### src/rtl/cmp_pkg.sv
// Shared constants and types for the sliced sequential magnitude comparator.
package cmp_pkg;

    localparam int SLICE_W = 2;
    localparam int STATE_W = 1;

    localparam logic [STATE_W-1:0] IDLE = 1'b0;
    localparam logic [STATE_W-1:0] RUN  = 1'b1;

    typedef struct packed {
        logic gt;
        logic eq;
        logic lt;
    } cmp_res_t;

    // A final result is either a decisive slice (g or l) or all slices equal.
    function automatic cmp_res_t res_from_slice(input logic g, input logic l);
        cmp_res_t r;
        r.gt = g;
        r.lt = l;
        r.eq = ~(g | l);
        return r;
    endfunction

endpackage

### src/rtl/comparator.sv
// Combinational unsigned compare of one 2-bit operand slice.
module comparator
    import cmp_pkg::*;
(
    input  logic [SLICE_W-1:0] a_i,
    input  logic [SLICE_W-1:0] b_i,
    output logic               g_o,
    output logic               e_o,
    output logic               l_o
);

    assign g_o = (a_i > b_i);
    assign e_o = (a_i == b_i);
    assign l_o = (a_i < b_i);

endmodule

### src/rtl/cmp_seq_ctrl.sv
// Sequential MSB-first magnitude comparator: walks 2-bit slices through one
// shared slice comparator and stops at the first slice that differs.
module cmp_seq_ctrl
    import cmp_pkg::*;
#(
    parameter  int WIDTH  = 8,
    localparam int NSLICE = WIDTH / SLICE_W,
    localparam int SW     = $clog2(NSLICE) + 1
) (
    input  logic             clk,
    input  logic             rst_n,
    input  logic             start,
    input  logic [WIDTH-1:0] a,
    input  logic [WIDTH-1:0] b,
    output logic             busy,
    output logic             done,
    output logic             gt,
    output logic             eq,
    output logic             lt,
    output logic [SW-1:0]    steps
);

    localparam int IW = (NSLICE > 1) ? $clog2(NSLICE) : 1;

    logic [STATE_W-1:0] state_q, state_d;
    logic [IW-1:0]      idx_q, idx_d;
    logic [WIDTH-1:0]   a_q, a_d;
    logic [WIDTH-1:0]   b_q, b_d;
    logic [SW-1:0]      steps_q, steps_d;
    cmp_res_t           res_q, res_d;
    logic               done_q, done_d;
    logic               busy_q, busy_d;

    logic [SLICE_W-1:0] a_sl;
    logic [SLICE_W-1:0] b_sl;
    logic               sl_g, sl_e, sl_l;

    // Slice multiplexer in front of the single shared comparator.
    always_comb begin
        a_sl = '0;
        b_sl = '0;
        for (int i = 0; i < NSLICE; i++) begin
            if (idx_q == IW'(i)) begin
                a_sl = a_q[i*SLICE_W +: SLICE_W];
                b_sl = b_q[i*SLICE_W +: SLICE_W];
            end
        end
    end

    comparator u_slice_cmp (
        .a_i (a_sl),
        .b_i (b_sl),
        .g_o (sl_g),
        .e_o (sl_e),
        .l_o (sl_l)
    );

    always_comb begin
        state_d = state_q;
        idx_d   = idx_q;
        a_d     = a_q;
        b_d     = b_q;
        steps_d = steps_q;
        res_d   = res_q;
        done_d  = 1'b0;

        case (state_q)
            IDLE: begin
                if (start) begin
                    a_d     = a;
                    b_d     = b;
                    idx_d   = IW'(NSLICE - 1);
                    steps_d = '0;
                    state_d = RUN;
                end
            end
            RUN: begin
                steps_d = steps_q + 1'b1;
                if (sl_g || sl_l) begin
                    res_d   = res_from_slice(sl_g, sl_l);
                    done_d  = 1'b1;
                    state_d = IDLE;
                end else if (sl_e && (idx_q == '0)) begin
                    res_d   = res_from_slice(1'b0, 1'b0);
                    done_d  = 1'b1;
                    state_d = IDLE;
                end else begin
                    idx_d = idx_q - 1'b1;
                end
            end
            default: state_d = IDLE;
        endcase

        // Busy is registered from the next state so it tracks RUN exactly.
        busy_d = (state_d == RUN);
    end

    always_ff @(posedge clk or negedge rst_n) begin
        if (!rst_n) begin
            state_q <= IDLE;
            idx_q   <= '0;
            a_q     <= '0;
            b_q     <= '0;
            steps_q <= '0;
            res_q   <= '0;
            done_q  <= 1'b0;
            busy_q  <= 1'b0;
        end else begin
            state_q <= state_d;
            idx_q   <= idx_d;
            a_q     <= a_d;
            b_q     <= b_d;
            steps_q <= steps_d;
            res_q   <= res_d;
            done_q  <= done_d;
            busy_q  <= busy_d;
        end
    end

    assign busy  = busy_q;
    assign done  = done_q;
    assign gt    = res_q.gt;
    assign eq    = res_q.eq;
    assign lt    = res_q.lt;
    assign steps = steps_q;

endmodule

### config.mk
export PLATFORM = ihp-sg13g2
export DESIGN_NAME = cmp_seq_ctrl
export DESIGN_NICKNAME = d
export VERILOG_FILES = /design/src/rtl/cmp_pkg.sv /design/src/rtl/comparator.sv /design/src/rtl/cmp_seq_ctrl.sv
export SDC_FILE = /design/constraint.sdc
export NUM_CORES = 1
export LEC_CHECK = 0
export ABC_AREA = 1
export BUFFER_PORTS_ARGS = -buffer_cell sg13g2_buf_2
export CORE_MARGIN = 20
export CORE_UTILIZATION = 55
export CTS_CLUSTER_SIZE = 5
export DETAILED_ROUTE_END_ITERATION = 10
export GPL_TIMING_DRIVEN = 0
export PLACE_DENSITY = 0.88
export SLEW_MARGIN = 40
export SYNTH_ARGS = -nofsm -noshare
export SYNTH_HDL_FRONTEND = slang
export SYNTH_SLANG_ARGS = --single-unit
### constraint.sdc
create_clock -name clk -period 1.5 [get_ports clk]
set_clock_uncertainty 0.05 [all_clocks]
set_input_delay 0.225 -clock clk [delete_from_list [all_inputs] [get_ports clk]]
set_output_delay 0.225 -clock clk [all_outputs]
set_load 0.05 [all_outputs]
Word-level counts from Yosys, hierarchy flattened

Cells that the tools add are included.

Add/sub/neg operators: 2
Magnitude comparators: 2
Equal/unequal tests: 7
Multiplexer cells: 23
Bitwise operators: 3
Reductions and logical operators: 7

Operators by type and width:

| cell                                              | number |
|---|---|
| 2-to-1 mux 2 bit                                  | 11 |
| 2-to-1 mux 3 bit                                  | 3 |
| 2-to-1 mux 1 bit                                  | 6 |
| != test 2 bit (second input constant)             | 3 |
| case mux 3 bit (2 select lines)                   | 1 |
| == test 2 bit (second input constant)             | 2 |
| case mux 2 bit (2 select lines)                   | 1 |
| AND reduction 2 bit                               | 2 |
| adder 3 x 1 -> 3 bit (second input constant)      | 1 |
| AND reduction 3 bit                               | 1 |
| == test 2 x 1 -> 1 bit (second input constant)    | 1 |
| == test 2 bit                                     | 1 |
| greater-than comparator 2 bit                     | 1 |
| zero test 2 bit                                   | 1 |
| < comparator 2 bit                                | 1 |
| inverter 1 bit                                    | 2 |
| case mux 1 bit (2 select lines)                   | 1 |
| nonzero test 2 bit                                | 1 |
| subtractor 2 x 1 -> 2 bit (second input constant) | 1 |
| logical AND 1 bit                                 | 1 |
| logical OR 1 bit                                  | 1 |
| bitwise OR 1 bit                                  | 1 |

Register bits after elaboration: 26
Bits of input ports: 19
Output and inout port bits: 8
Word-level logic and storage cells: 53

Longest topological paths before layout

Gate-level depths: netlist (run 1).

Depth after elaboration: 10
Gate-level depth with buffers: 11
Gate-level depth less buffers: 11

Cells and area by module

A second synthesis (run 1) with hierarchy kept.

Cells, all modules: 109
Area, all modules: 2158.9 µm²

By module, submodules not included:

| module       | times used | cells an instance | area an instance (µm²) | sequential area each (µm²) |
|---|---|---|---|---|
| cmp_seq_ctrl | 1          | 97                | 2051.9                 | 1273.7 |
| comparator   | 1          | 12                | 107.0                  | 0.0 |

Least setup slack after synthesis (run 1)

No wires, ideal clock.

Kind: flip-flop to flip-flop
From: register idx_q[1]
To: register idx_q[0]
Library setup time: 118 ps
Arrival time: 911 ps
Data required time: 1332 ps
Path slack: 421 ps
Cell stages (with the launch flop): 12
Period minus slack after synthesis: 1079 ps
Path through: dfrbpq_1 buf_8 nand3_1 nand2_2 inv_1 nand2_2 nor2_1 nor2_2 nand3_1 nand2_2 nand3_1 nand2_1

Cells in the longest elaborated chain, start to end: 9
Elaborated cells on any way between the ends: 20
Classes of those cells: order compare (2); eq/ne (6); mux (8); reduce/logical (4)

RTL lines:

| what                                                         | line                                   | RTL |
|---|---|---|
| start, declared                                              | cmp_seq_ctrl.sv:26                     | `logic [IW-1:0] idx_q, idx_d;` |
| start signal, assigned                                       | cmp_seq_ctrl.sv:110                    | `idx_q <= idx_d;` |
| zero test 2 bit                                              | cmp_seq_ctrl.sv:43, cmp_seq_ctrl.sv:83 |  |
| 2-to-1 mux 2 bit (4 in a row)                                | cmp_seq_ctrl.sv:43                     | `if (idx_q == IW'(i)) begin` |
| greater-than comparator 2 bit, or another cell as far along  | comparator.sv:12                       | `assign g_o = (a_i > b_i);` |
| logical OR 1 bit / logical AND 1 bit (equally long branches) | cmp_seq_ctrl.sv:79, cmp_seq_ctrl.sv:83 |  |
| != test 2 bit (no source line)                               | -                                      |  |
| AND reduction 3 bit (no source line) *                       | -                                      |  |

Mark *: on every way between the ends. The rest lies on a longest branch, timed or not.
A chain may end at the register's enable or synchronous reset.

Worst setup path in the final report (run 1)

From: register idx_q[0]
To: register idx_q[1]

Cells in the longest elaborated chain, start to end: 9
Elaborated cells on any way between the ends: 24
Classes of those cells: add/sub (1); order compare (2); eq/ne (6); mux (11); reduce/logical (4)

RTL lines:

| what                                                         | line |
|---|---|
| zero test 2 bit                                              | cmp_seq_ctrl.sv:43, cmp_seq_ctrl.sv:83 |
| 2-to-1 mux 2 bit (4 in a row)                                | cmp_seq_ctrl.sv:43 |
| greater-than comparator 2 bit, or another cell as far along  | comparator.sv:12 |
| logical OR 1 bit / logical AND 1 bit (equally long branches) | cmp_seq_ctrl.sv:79, cmp_seq_ctrl.sv:83 |
| != test 2 bit (no source line)                               | - |
| AND reduction 3 bit (no source line)                         | - |

Several ways; a longest one is shown, not always the timed one. The select of a mux whose other input is x is not followed.

==> results of run 1 <==
==> registers in the layout, indices dropped and copies added (netlist names) <==
name   count
busy       1
eq         1
b_q        8
lt         1
idx_q      2
done       1
gt         1
steps      3
a_q        8
==> how the worst min path moves through the flow <==
stage	from	endpoint	slack (ns)	depth (start not counted)
floorplan	b_q[1]	b_q[1]	0.23	2
global placement	steps[2]	steps[2]	0.22	1
detailed placement	lt	lt	0.23	2
CTS	b[0]	b_q[0]	0.14	2
global route	b[0]	b_q[0]	0.12	2
finish	b[1]	b_q[1]	0.15	3
==> power by group through the flow <==
stage	clock, mW	sequential (mW)	combinational [mW]
after floorplan	0	1.67	0.909
after global placement	0	1.54	1.27
after detailed placement	0	1.55	1.37
after CTS	0.216	1.53	1.37
after global routing	0.242	1.56	1.51
final	0.210	1.54	1.38
==> cell type report <==
cell class	count	share of cell area, %
Buffer	5	2.62
Inverter	13	2.94
Clock buffer	5	1.60
Timing Repair Buffer	36	10.9
Sequential cell	26	45.1
Multi-Input combinational cell	102	36.4
Clock inverter	2	0.384
==> critical path, cell delays in order, from the launching register on <==
cell      delay [ns]
dfrbpq_2        0.24
buf_8           0.09
buf_1           0.16
nand3_1         0.11
nand2_1         0.06
nor2_2          0.06
inv_2           0.04
nor2_1          0.04
nor2_1          0.06
nand3_1         0.09
nand2_2         0.10
nand3_1         0.13
nand2_1         0.05
==> synthesized netlist by cell type <==
master / n / area (µm²)
buf_8: 2 / 47.2
inv_4: 1 / 10.9
a21oi_1: 6 / 54.4
nor3_1: 2 / 18.1
buf_2: 3 / 27.2
nand3_1: 19 / 172
nor2b_1: 3 / 27.2
nand2_2: 12 / 131
o21ai_1: 2 / 18.1
inv_1: 8 / 43.5
inv_2: 4 / 29.0
mux2_1: 15 / 272
nor2_2: 6 / 65.3
and3_1: 1 / 12.7
nor2_1: 13 / 94.3
dfrbpq_1: 26 / 1270
nand2_1: 23 / 167
==> metal layers <==
metal	global-route usage [%]	up-vias	share of wire, %
Metal1	-	580	-
Metal2	16.5	466	57
Metal3	7.64	26	39
Metal4	0	0	3.8
Metal5	0	-	0
==> through the flow <==
step                      area [µm²]  hold slack (ns)  power, mW
after floorplan                 2460            0.229       2.58
after global placement          2700            0.220       2.81
after detailed placement        2770            0.230       2.92
after CTS                       2830            0.139       3.12
after global routing            2830            0.123       3.32
final                           2830            0.148       3.12
==> cell families after synthesis <==
kind of cell / Yosys count / synth area share, %
simple gates: 79 / 27.9
flops: 26 / 51.7
buf+inv: 18 / 6.41
mux: 15 / 11.0
compound gates: 8 / 2.95
==> repair_timing <==
item | 4_1_cts | 5_1_grt
endpoints found under the setup margin | 0 | 4
resized for setup | 0 | 3
hold endpoints to repair | 0 | 0
==> summary.txt, run 1 <==
Finish
  – Share of layout cells above drive strength 1: 32.8%
  – Non-Filler Instances: 189
  – Register area: 1280 µm²
  – Footprint of the multi-input gates: 1030 µm²
  – Most frequent cells in the layout: buf_2, dfrbpq_1, nand2_1, nand3_1, mux2_1
  – Fin util: 70.2%
  – Area delta synth->final: 15.0%
  – Commonest non-fill, non-tap cell in the layout: buf_2
  – Fillers: 188
  – Diode count: 0
  – Layout Nets: 208

Pwr
  – Share of power burned in registers: 49.2%
  – Pwr/cell area: 1100 nW/µm²
  – Static leakage: 93.5 nW
  – Peak supply drop: 8.64 mV
  – Internal power: 2.03 mW
  – Psw: 1.10 mW
  – Switching fraction of total power: 35.2%
  – Combinational power share: 44.1%
  – Part of the power in the clock network: 6.7%

Clock tree
  – Maximum clock path buffer count: 2
  – Clk Latency, worst-skew pair: 0.21 ns
  – Post-CTS Setup Repair Bufs: 0
  – Worst-path clk slew: 0.07 ns
  – CTS Buf Count: 5
  – Clk sinks: 26
  – Hold_buf cts: 0
  – CTS tree: built
  – H-tree levels: 2
  – CTS root buf: buf_2

Status
  – Outcome: complete, no violations

Floorplan
  – Die H: 107 µm
  – Num rows: 16
  – Die Width: 107 µm
  – Starting Density: 61.1%
  – Tapcell count: 0
  – Io pins: 27
  – Die area: 11400 µm²
  – Core Area: 4040 µm²

Route
  – Vias per Instance: 5.67
  – WL/cell: 22.7 µm
  – Post-Route WL: 4.28 mm
  – Metal3 WL: 1.68 mm
  – DRT Pass-1 Iters: 4
  – Drt drc: 0
  – Wire length on Metal4: 164 µm
  – Post-detailed-route count of antenna-violating nets: 0
  – Metal2 wire length: 2.44 mm
  – Total number of vias: 1072
  – Initial detailed-routing violation count: 112

Synthesis
  – Post-Synthesis Cells: 146
  – Seq/Total Area, Yosys: 51.7%
  – Mapped cell area: 2460 µm²
  – Post-synthesis average cell area: 16.9 µm²
  – Count of cell types in the netlist: 17
  – Synth warnings: 1
  – Yosys reg bits: 26
  – Syn Nets: 165

Global route
  – Vias in the first global route: 1108
  – Pin count of the biggest net entering global routing: 9
  – First-pass GRT wire length: 6.94 mm
  – Initial antenna violation count: 0
  – GRT Overall Usage: 5.75%
  – Grt ovf: 0

Worst setup path
  – Reg2reg start: idx_q[0]
  – Worst Path Max Fanout: 8
  – FF-to-FF End: idx_q[1]
  – Setup crit start: idx_q[0]
  – R2R depth: 12
  – Reg2reg setup slack: 0.11 ns
  – CP Capture Point: idx_q[1]
  – Crit path required time: 1.54 ns
  – WP data arrival: 1.43 ns
  – Crit path kind: reg2reg
  – Crit start category: flip-flop
  – CP Capture Type: flip-flop

STA
  – RSZ-0062 raised after global routing: no
  – Setup TNS: 0 ns
  – Max-fanout violation count: 0
  – Slew Limit Fails: 0
  – Max-slew headroom: 90.5%
  – Crit share post-route: 92.4%
  – Max Fclk: 721 MHz
  – Slew @ Worst Pin: 0.238 ns
  – Fin. Hold Viols: 0
  – Final setup violation count: 0
  – Final worst slack: 0.114 ns
  – Fin crit period: 1.39 ns

Run
  – Max cap viols: 0

Placed design
  – # placed instances: 182
  – Gpl congestion: 0.508
  – IO Port Bufs: 26
  – Detailed Place HPWL: 3.47 mm
  – Pre-CTS WS: 0.0830 ns

Min path
  – Min-Delay Path Class: in2reg
Power figures use the tool's default switching activity.
==> run 2, diff against run 1 <==
CORE_UTILIZATION = 57   (was 55)
CTS_BUF_LIST = sg13g2_buf_4 sg13g2_buf_8   (was unset)
PLACE_DENSITY = 0.91   (was 0.88)
clock period = 1.46 ns   (was 1.5 ns; I/O delays follow)
==> summary.txt, run 2 (synthesis results as in run 1) <==
Route
  – Vias per Instance: 6.09
  – WL/cell: 23.5 µm
  – Initial detailed-routing violation count: 92
  – DRT Pass-1 Iters: 4
  – Post-Route WL: 4.56 mm
  – Drt drc: 0
  – Total number of vias: 1182
  – Post-detailed-route count of antenna-violating nets: 0

STA
  – Fin crit period: 1.35 ns
  – Slew @ Worst Pin: 0.252 ns
  – Crit share post-route: 92.3%
  – Fin. Hold Viols: 0
  – Max-fanout violation count: 0
  – Final setup violation count: 0
  – Max-slew headroom: 90.0%
  – Slew Limit Fails: 0
  – Max Fclk: 742 MHz

Clock tree
  – Worst-path clk slew: 0.05 ns
  – Clk sinks: 26
  – H-tree levels: 2
  – CTS Buf Count: 5
  – Clk Latency, worst-skew pair: 0.19 ns
  – Maximum clock path buffer count: 2
  – CTS tree: built
  – CTS root buf: buf_4

Pwr
  – Peak supply drop: 14.8 mV
  – Pwr/cell area: 1160 nW/µm²
  – Total power: 3.35 mW
  – Static leakage: 83.8 nW

Floorplan
  – Num rows: 16
  – Tapcell count: 0
  – Io pins: 27
  – Starting Density: 62.4%
  – Die area: 11200 µm²
  – Core Area: 3950 µm²
  – Die Width: 106 µm
  – Die H: 106 µm

Placed design
  – Detailed Place HPWL: 3.65 mm
  – IO Port Bufs: 26
  – Gpl congestion: 0.489
  – # placed instances: 181

Worst setup path
  – Worst Path Max Fanout: 8
  – Worst path slowest cell: dfrbpq_2
  – R2R depth: 11
  – CP Buf/Inv Count: 2
  – Crit path depth: 11
  – Crit path kind: reg2reg
  – Family with the most delay on the worst path: simple AND/OR/NAND/NOR gates
  – CP Cell Sequence: buf_1, inv_2, nand3_1, nand2_1, nor2_1, nor2_1, nor2_1, nand3_1, nand2_2, nand3_1, nand2_1
  – Critical path's largest stage delay: 0.21 ns
  – Crit path required time: 1.48 ns
  – Crit start category: flip-flop
  – WP data arrival: 1.37 ns
  – CP Capture Type: flip-flop

Finish
  – Most frequent cells in the layout: buf_2, dfrbpq_1, nand2_1, nand3_1, mux2_1
  – Commonest non-fill, non-tap cell in the layout: buf_2
  – Non-Filler Instances: 194
  – Layout Nets: 213
  – Area delta synth->final: 17.7%
  – Diode count: 0
  – Share of layout cells above drive strength 1: 32.5%

Run
  – Max cap viols: 0

Global route
  – First-pass GRT wire length: 7.30 mm
  – Vias in the first global route: 1149
  – GRT Overall Usage: 6.12%
  – Pin count of the biggest net entering global routing: 9
  – Grt ovf: 0
  – Initial antenna violation count: 0

Min path
  – Hold Crit Depth: 3
  – Min-Delay Path Class: in2reg

Status
  – Outcome: complete, no violations
run 2: per-stage QoR:
step	utilization (%)	area [µm²]	setup TNS (ns)	setup WS, ns	hold slack, ns
2_1_floorplan	-	2460	0	0.381	0.229
3_3_place_gp	68.4	2700	0	0.294	0.221
3_5_place_dp	70.0	2770	0	0.0277	0.233
4_1_cts	72.2	2850	0	0.00456	0.144
5_1_grt	73.4	2900	-0.0183	-0.0122	0.145
6_report	73.4	2900	0	0.112	0.155
run 2: repair_timing:
item | 4_1_cts | 5_1_grt
hold buffers | 0 | 0
setup endpoints to repair | 0 | 7
setup buffers | 0 | 6
resized for setup | 0 | 4
run 2: path summary, 6_finish.rpt:
kind / slack, ns / end / startpoint
max in group asynchronous: 0.76 / a_q[2] / rst_n
max reg2reg: 0.11 / idx_q[0] / idx_q[0]
min in group asynchronous: 0.32 / steps[0] / rst_n
max: 0.11 / idx_q[0] / idx_q[0]
min reg2reg: 0.24 / steps[2] / steps[2]
min: 0.15 / b_q[1] / b[1]
run 2: tightest hold or removal path, delay by kind of cell:
| family | cells | cell delay (ns) |
|---|---|---|
| buf+inv | 1 | 0.06 |
| simple gates | 1 | 0.06 |
| compound gates | 1 | 0.03 |
run 2: where the power goes:
group / internal [mW] / switching (mW)
registers: 1.44 / 0.135
clock network: 0.131 / 0.144
logic: 0.611 / 0.898
run 2: area by class of cell:
type	count	area, µm²
timing repair buffer	41	348
clock inverter	2	10.9
fill	188	1050
inverter	13	83.5
multi-input combinational	102	1030
clock buffer	5	72.6
sequential	26	1280
buffer	5	74.4
run 2: layer usage:
| layer | global-route usage (%) | vias up | wire [µm] |
|---|---|---|---|
| Metal5 | 0 | - | 66 |
| Metal4 | 0 | 7 | 269 |
| Metal3 | 7.80 | 56 | 1700 |
| Metal2 | 18.1 | 528 | 2520 |
| Metal1 | - | 591 | - |
==> run 3, diff against run 2 <==
--- a/config.mk
+++ b/config.mk
@@ -8,11 +8,10 @@
 export ABC_AREA = 1
 export BUFFER_PORTS_ARGS = -buffer_cell sg13g2_buf_2
-export CORE_MARGIN = 20
-export CORE_UTILIZATION = 57
+export CORE_UTILIZATION = 51
 export CTS_BUF_LIST = sg13g2_buf_4 sg13g2_buf_8
 export CTS_CLUSTER_SIZE = 5
 export DETAILED_ROUTE_END_ITERATION = 10
 export GPL_TIMING_DRIVEN = 0
-export PLACE_DENSITY = 0.91
+export PLACE_DENSITY = 0.86
 export SLEW_MARGIN = 40
 export SYNTH_ARGS = -nofsm -noshare
==> constraint.sdc (replaced) <==
create_clock -name clk -period 1.1 [get_ports clk]
set_clock_uncertainty 0.05 [all_clocks]
set_input_delay 0.055 -clock clk [delete_from_list [all_inputs] [get_ports clk]]
set_output_delay 0.055 -clock clk [all_outputs]
set_load 0.05 [all_outputs]
==> summary.txt, run 3 (synthesis results as in run 1) <==
Status
  – Outcome: complete, but fails checks
  – Violated checks: setup timing

STA
  – RSZ-0062 raised after global routing: yes
  – Fin. Hold Viols: 0
  – Slew Limit Fails: 0
  – Fin crit period: 1.27 ns
  – Max Fclk: 787 MHz
  – Final setup violation count: 7
  – Final worst slack: -0.170 ns
  – Max-fanout violation count: 0
  – Crit share post-route: 115%
  – Slew @ Worst Pin: 0.244 ns
  – Max-slew headroom: 90.3%

Route
  – DRT Pass-1 Iters: 4
  – Post-detailed-route count of antenna-violating nets: 0
  – Post-Route WL: 4.89 mm
  – Initial detailed-routing violation count: 74
  – Drt drc: 0
  – Total number of vias: 1171
  – Vias per Instance: 5.50
  – WL/cell: 22.9 µm

Clock tree
  – Clk Latency, worst-skew pair: 0.20 ns
  – CTS root buf: buf_4
  – H-tree levels: 2
  – Worst-path clk slew: 0.05 ns
  – Maximum clock path buffer count: 2
  – CTS Buf Count: 5
  – Clk sinks: 26
  – CTS tree: built

Placed design
  – Detailed Place HPWL: 3.38 mm
  – IO Port Bufs: 26
  – Placement-stage cell area: 2770 µm²
  – Pre-CTS WS: -0.320 ns
  – Gpl congestion: 0.489

Global route
  – First-pass GRT wire length: 7.65 mm
  – Grt ovf: 0
  – Vias in the first global route: 1209
  – Pin count of the biggest net entering global routing: 9
  – Initial antenna violation count: 0
  – GRT Overall Usage: 6.64%

Pwr
  – Part of the power in the clock network: 7.7%
  – Combinational power share: 49.6%
  – Internal power: 3.20 mW
  – Switching fraction of total power: 34.8%
  – Pwr/cell area: 1470 nW/µm²
  – Peak supply drop: 13.5 mV
  – Psw: 1.71 mW
  – Static leakage: 119 nW
  – Share of power burned in registers: 42.7%

Worst setup path
  – Crit path required time: 1.13 ns
  – CP Capture Point: idx_q[0]
  – CP Cell Sequence: buf_8, buf_1, nand3_1, nand2_1, inv_1, nand2_2, nand2_2, nand2_2, nor2_2, nand3_1, nand3_1, nand2_1
  – FF-to-FF End: idx_q[0]
  – R2R depth: 12
  – Crit path kind: reg2reg
  – WP data arrival: 1.30 ns
  – Crit start category: flip-flop
  – Critical path's largest stage delay: 0.21 ns
  – Reg2reg start: idx_q[0]
  – Worst Path Max Fanout: 4
  – CP Capture Type: flip-flop
  – Setup crit start: idx_q[0]
  – Worst path slowest cell: dfrbpq_2
  – Reg2reg setup slack: -0.17 ns

Floorplan
  – Die Width: 105 µm
  – Starting Density: 52.4%
  – Core Area: 4700 µm²
  – Tapcell count: 0
  – Io pins: 27
  – Die area: 10900 µm²
  – Die H: 105 µm
  – Num rows: 18

Finish
  – Share of layout cells above drive strength 1: 37.6%
  – Most frequent cells in the layout: buf_2, dfrbpq_1, nand2_2, nand3_1, mux2_1
  – Area delta synth->final: 35.1%
  – Layout Nets: 232
  – Diode count: 0
  – Final Cell Area: 3330 µm²
  – Commonest non-fill, non-tap cell in the layout: buf_2

Min path
  – Min-Delay Path Class: in2reg
  – Worst hold start: a[5]

Run
  – Max cap viols: 0
-- run 3: cell types whose count changed in the layout (fill, tap and decap cells not counted), sizes merged --
cell and delta:
dlygate4sd3 +13, buf +6
-- run 3: layer usage --
metal / wire length [µm] / global-route usage, % / part of all wire [%] / vias up
Metal1: - / - / - / 635
Metal2: 2850 / 18.4 / 58 / 509
Metal3: 1850 / 8.92 / 38 / 27
Metal4: 195 / 0.632 / 4.0 / 0
Metal5: 0 / 0 / 0 / -
-- run 3: metrics by stage --
| step | util, % | power [mW] | TNS, ns | std cells | hold slack, ns |
|---|---|---|---|---|---|
| 6_report | 70.8 | 4.91 | -1.07 | 213 | 0.00435 |
| 5_1_grt | 70.8 | 5.16 | -1.58 | 213 | 0.000784 |
| 4_1_cts | 68.5 | 4.68 | -0.548 | 209 | 0.00163 |
| 3_5_place_dp | 59.0 | 3.96 | -3.42 | 182 | 0.187 |
| 3_3_place_gp | 57.4 | 3.83 | -0.236 | 172 | 0.181 |
| 2_1_floorplan | - | 3.51 | 0 | 146 | 0.102 |
-- run 3: worst max-delay path: cells and delay by family, from the launching register on --
family	cells	cell delay, ns
AND/OR/NAND/NOR	9	0.67
flip-flops	1	0.21
buffers and inverters	3	0.23
-- run 3: power groups by stage --
stage / sequential, mW / clock (mW) / combinational, mW
after global placement: 2.10 / 0 / 1.73
after CTS: 2.09 / 0.384 / 2.21
after floorplan: 2.27 / 0 / 1.24
final: 2.10 / 0.377 / 2.43
after global routing: 2.14 / 0.417 / 2.61
after detailed placement: 2.12 / 0 / 1.84
-- run 3: how the worst min path moves through the flow --
| stage | to | depth (start not counted) |
|---|---|---|
| final | a_q[5] | 2 |
| after global routing | a_q[5] | 2 |
| after CTS | a_q[5] | 2 |
| after detailed placement | b_q[1] | 3 |
| after global placement | b_q[1] | 3 |
| after floorplan | a_q[0] | 0 |
-- run 3: cell type report --
cell class / count / area (µm²)
clock inverters: 2 / 10.9
inverters: 13 / 83.5
repair buffers: 60 / 728
plain buffers: 5 / 79.8
multi-input cells: 102 / 1080
flip-flops and latches: 26 / 1280
clock buffers: 5 / 72.6
fillers: 197 / 1380
-- run 3: what timing repair did --
| item | in CTS | in global routing |
|---|---|---|
| pin swaps | 17 | 11 |
| hold buffers | 12 | 1 |
| setup buffers | 8 | 3 |
| resized for setup | 21 | 14 |
| hold endpoints to repair | 12 | 1 |
| setup endpoints to repair | 21 | 21 |
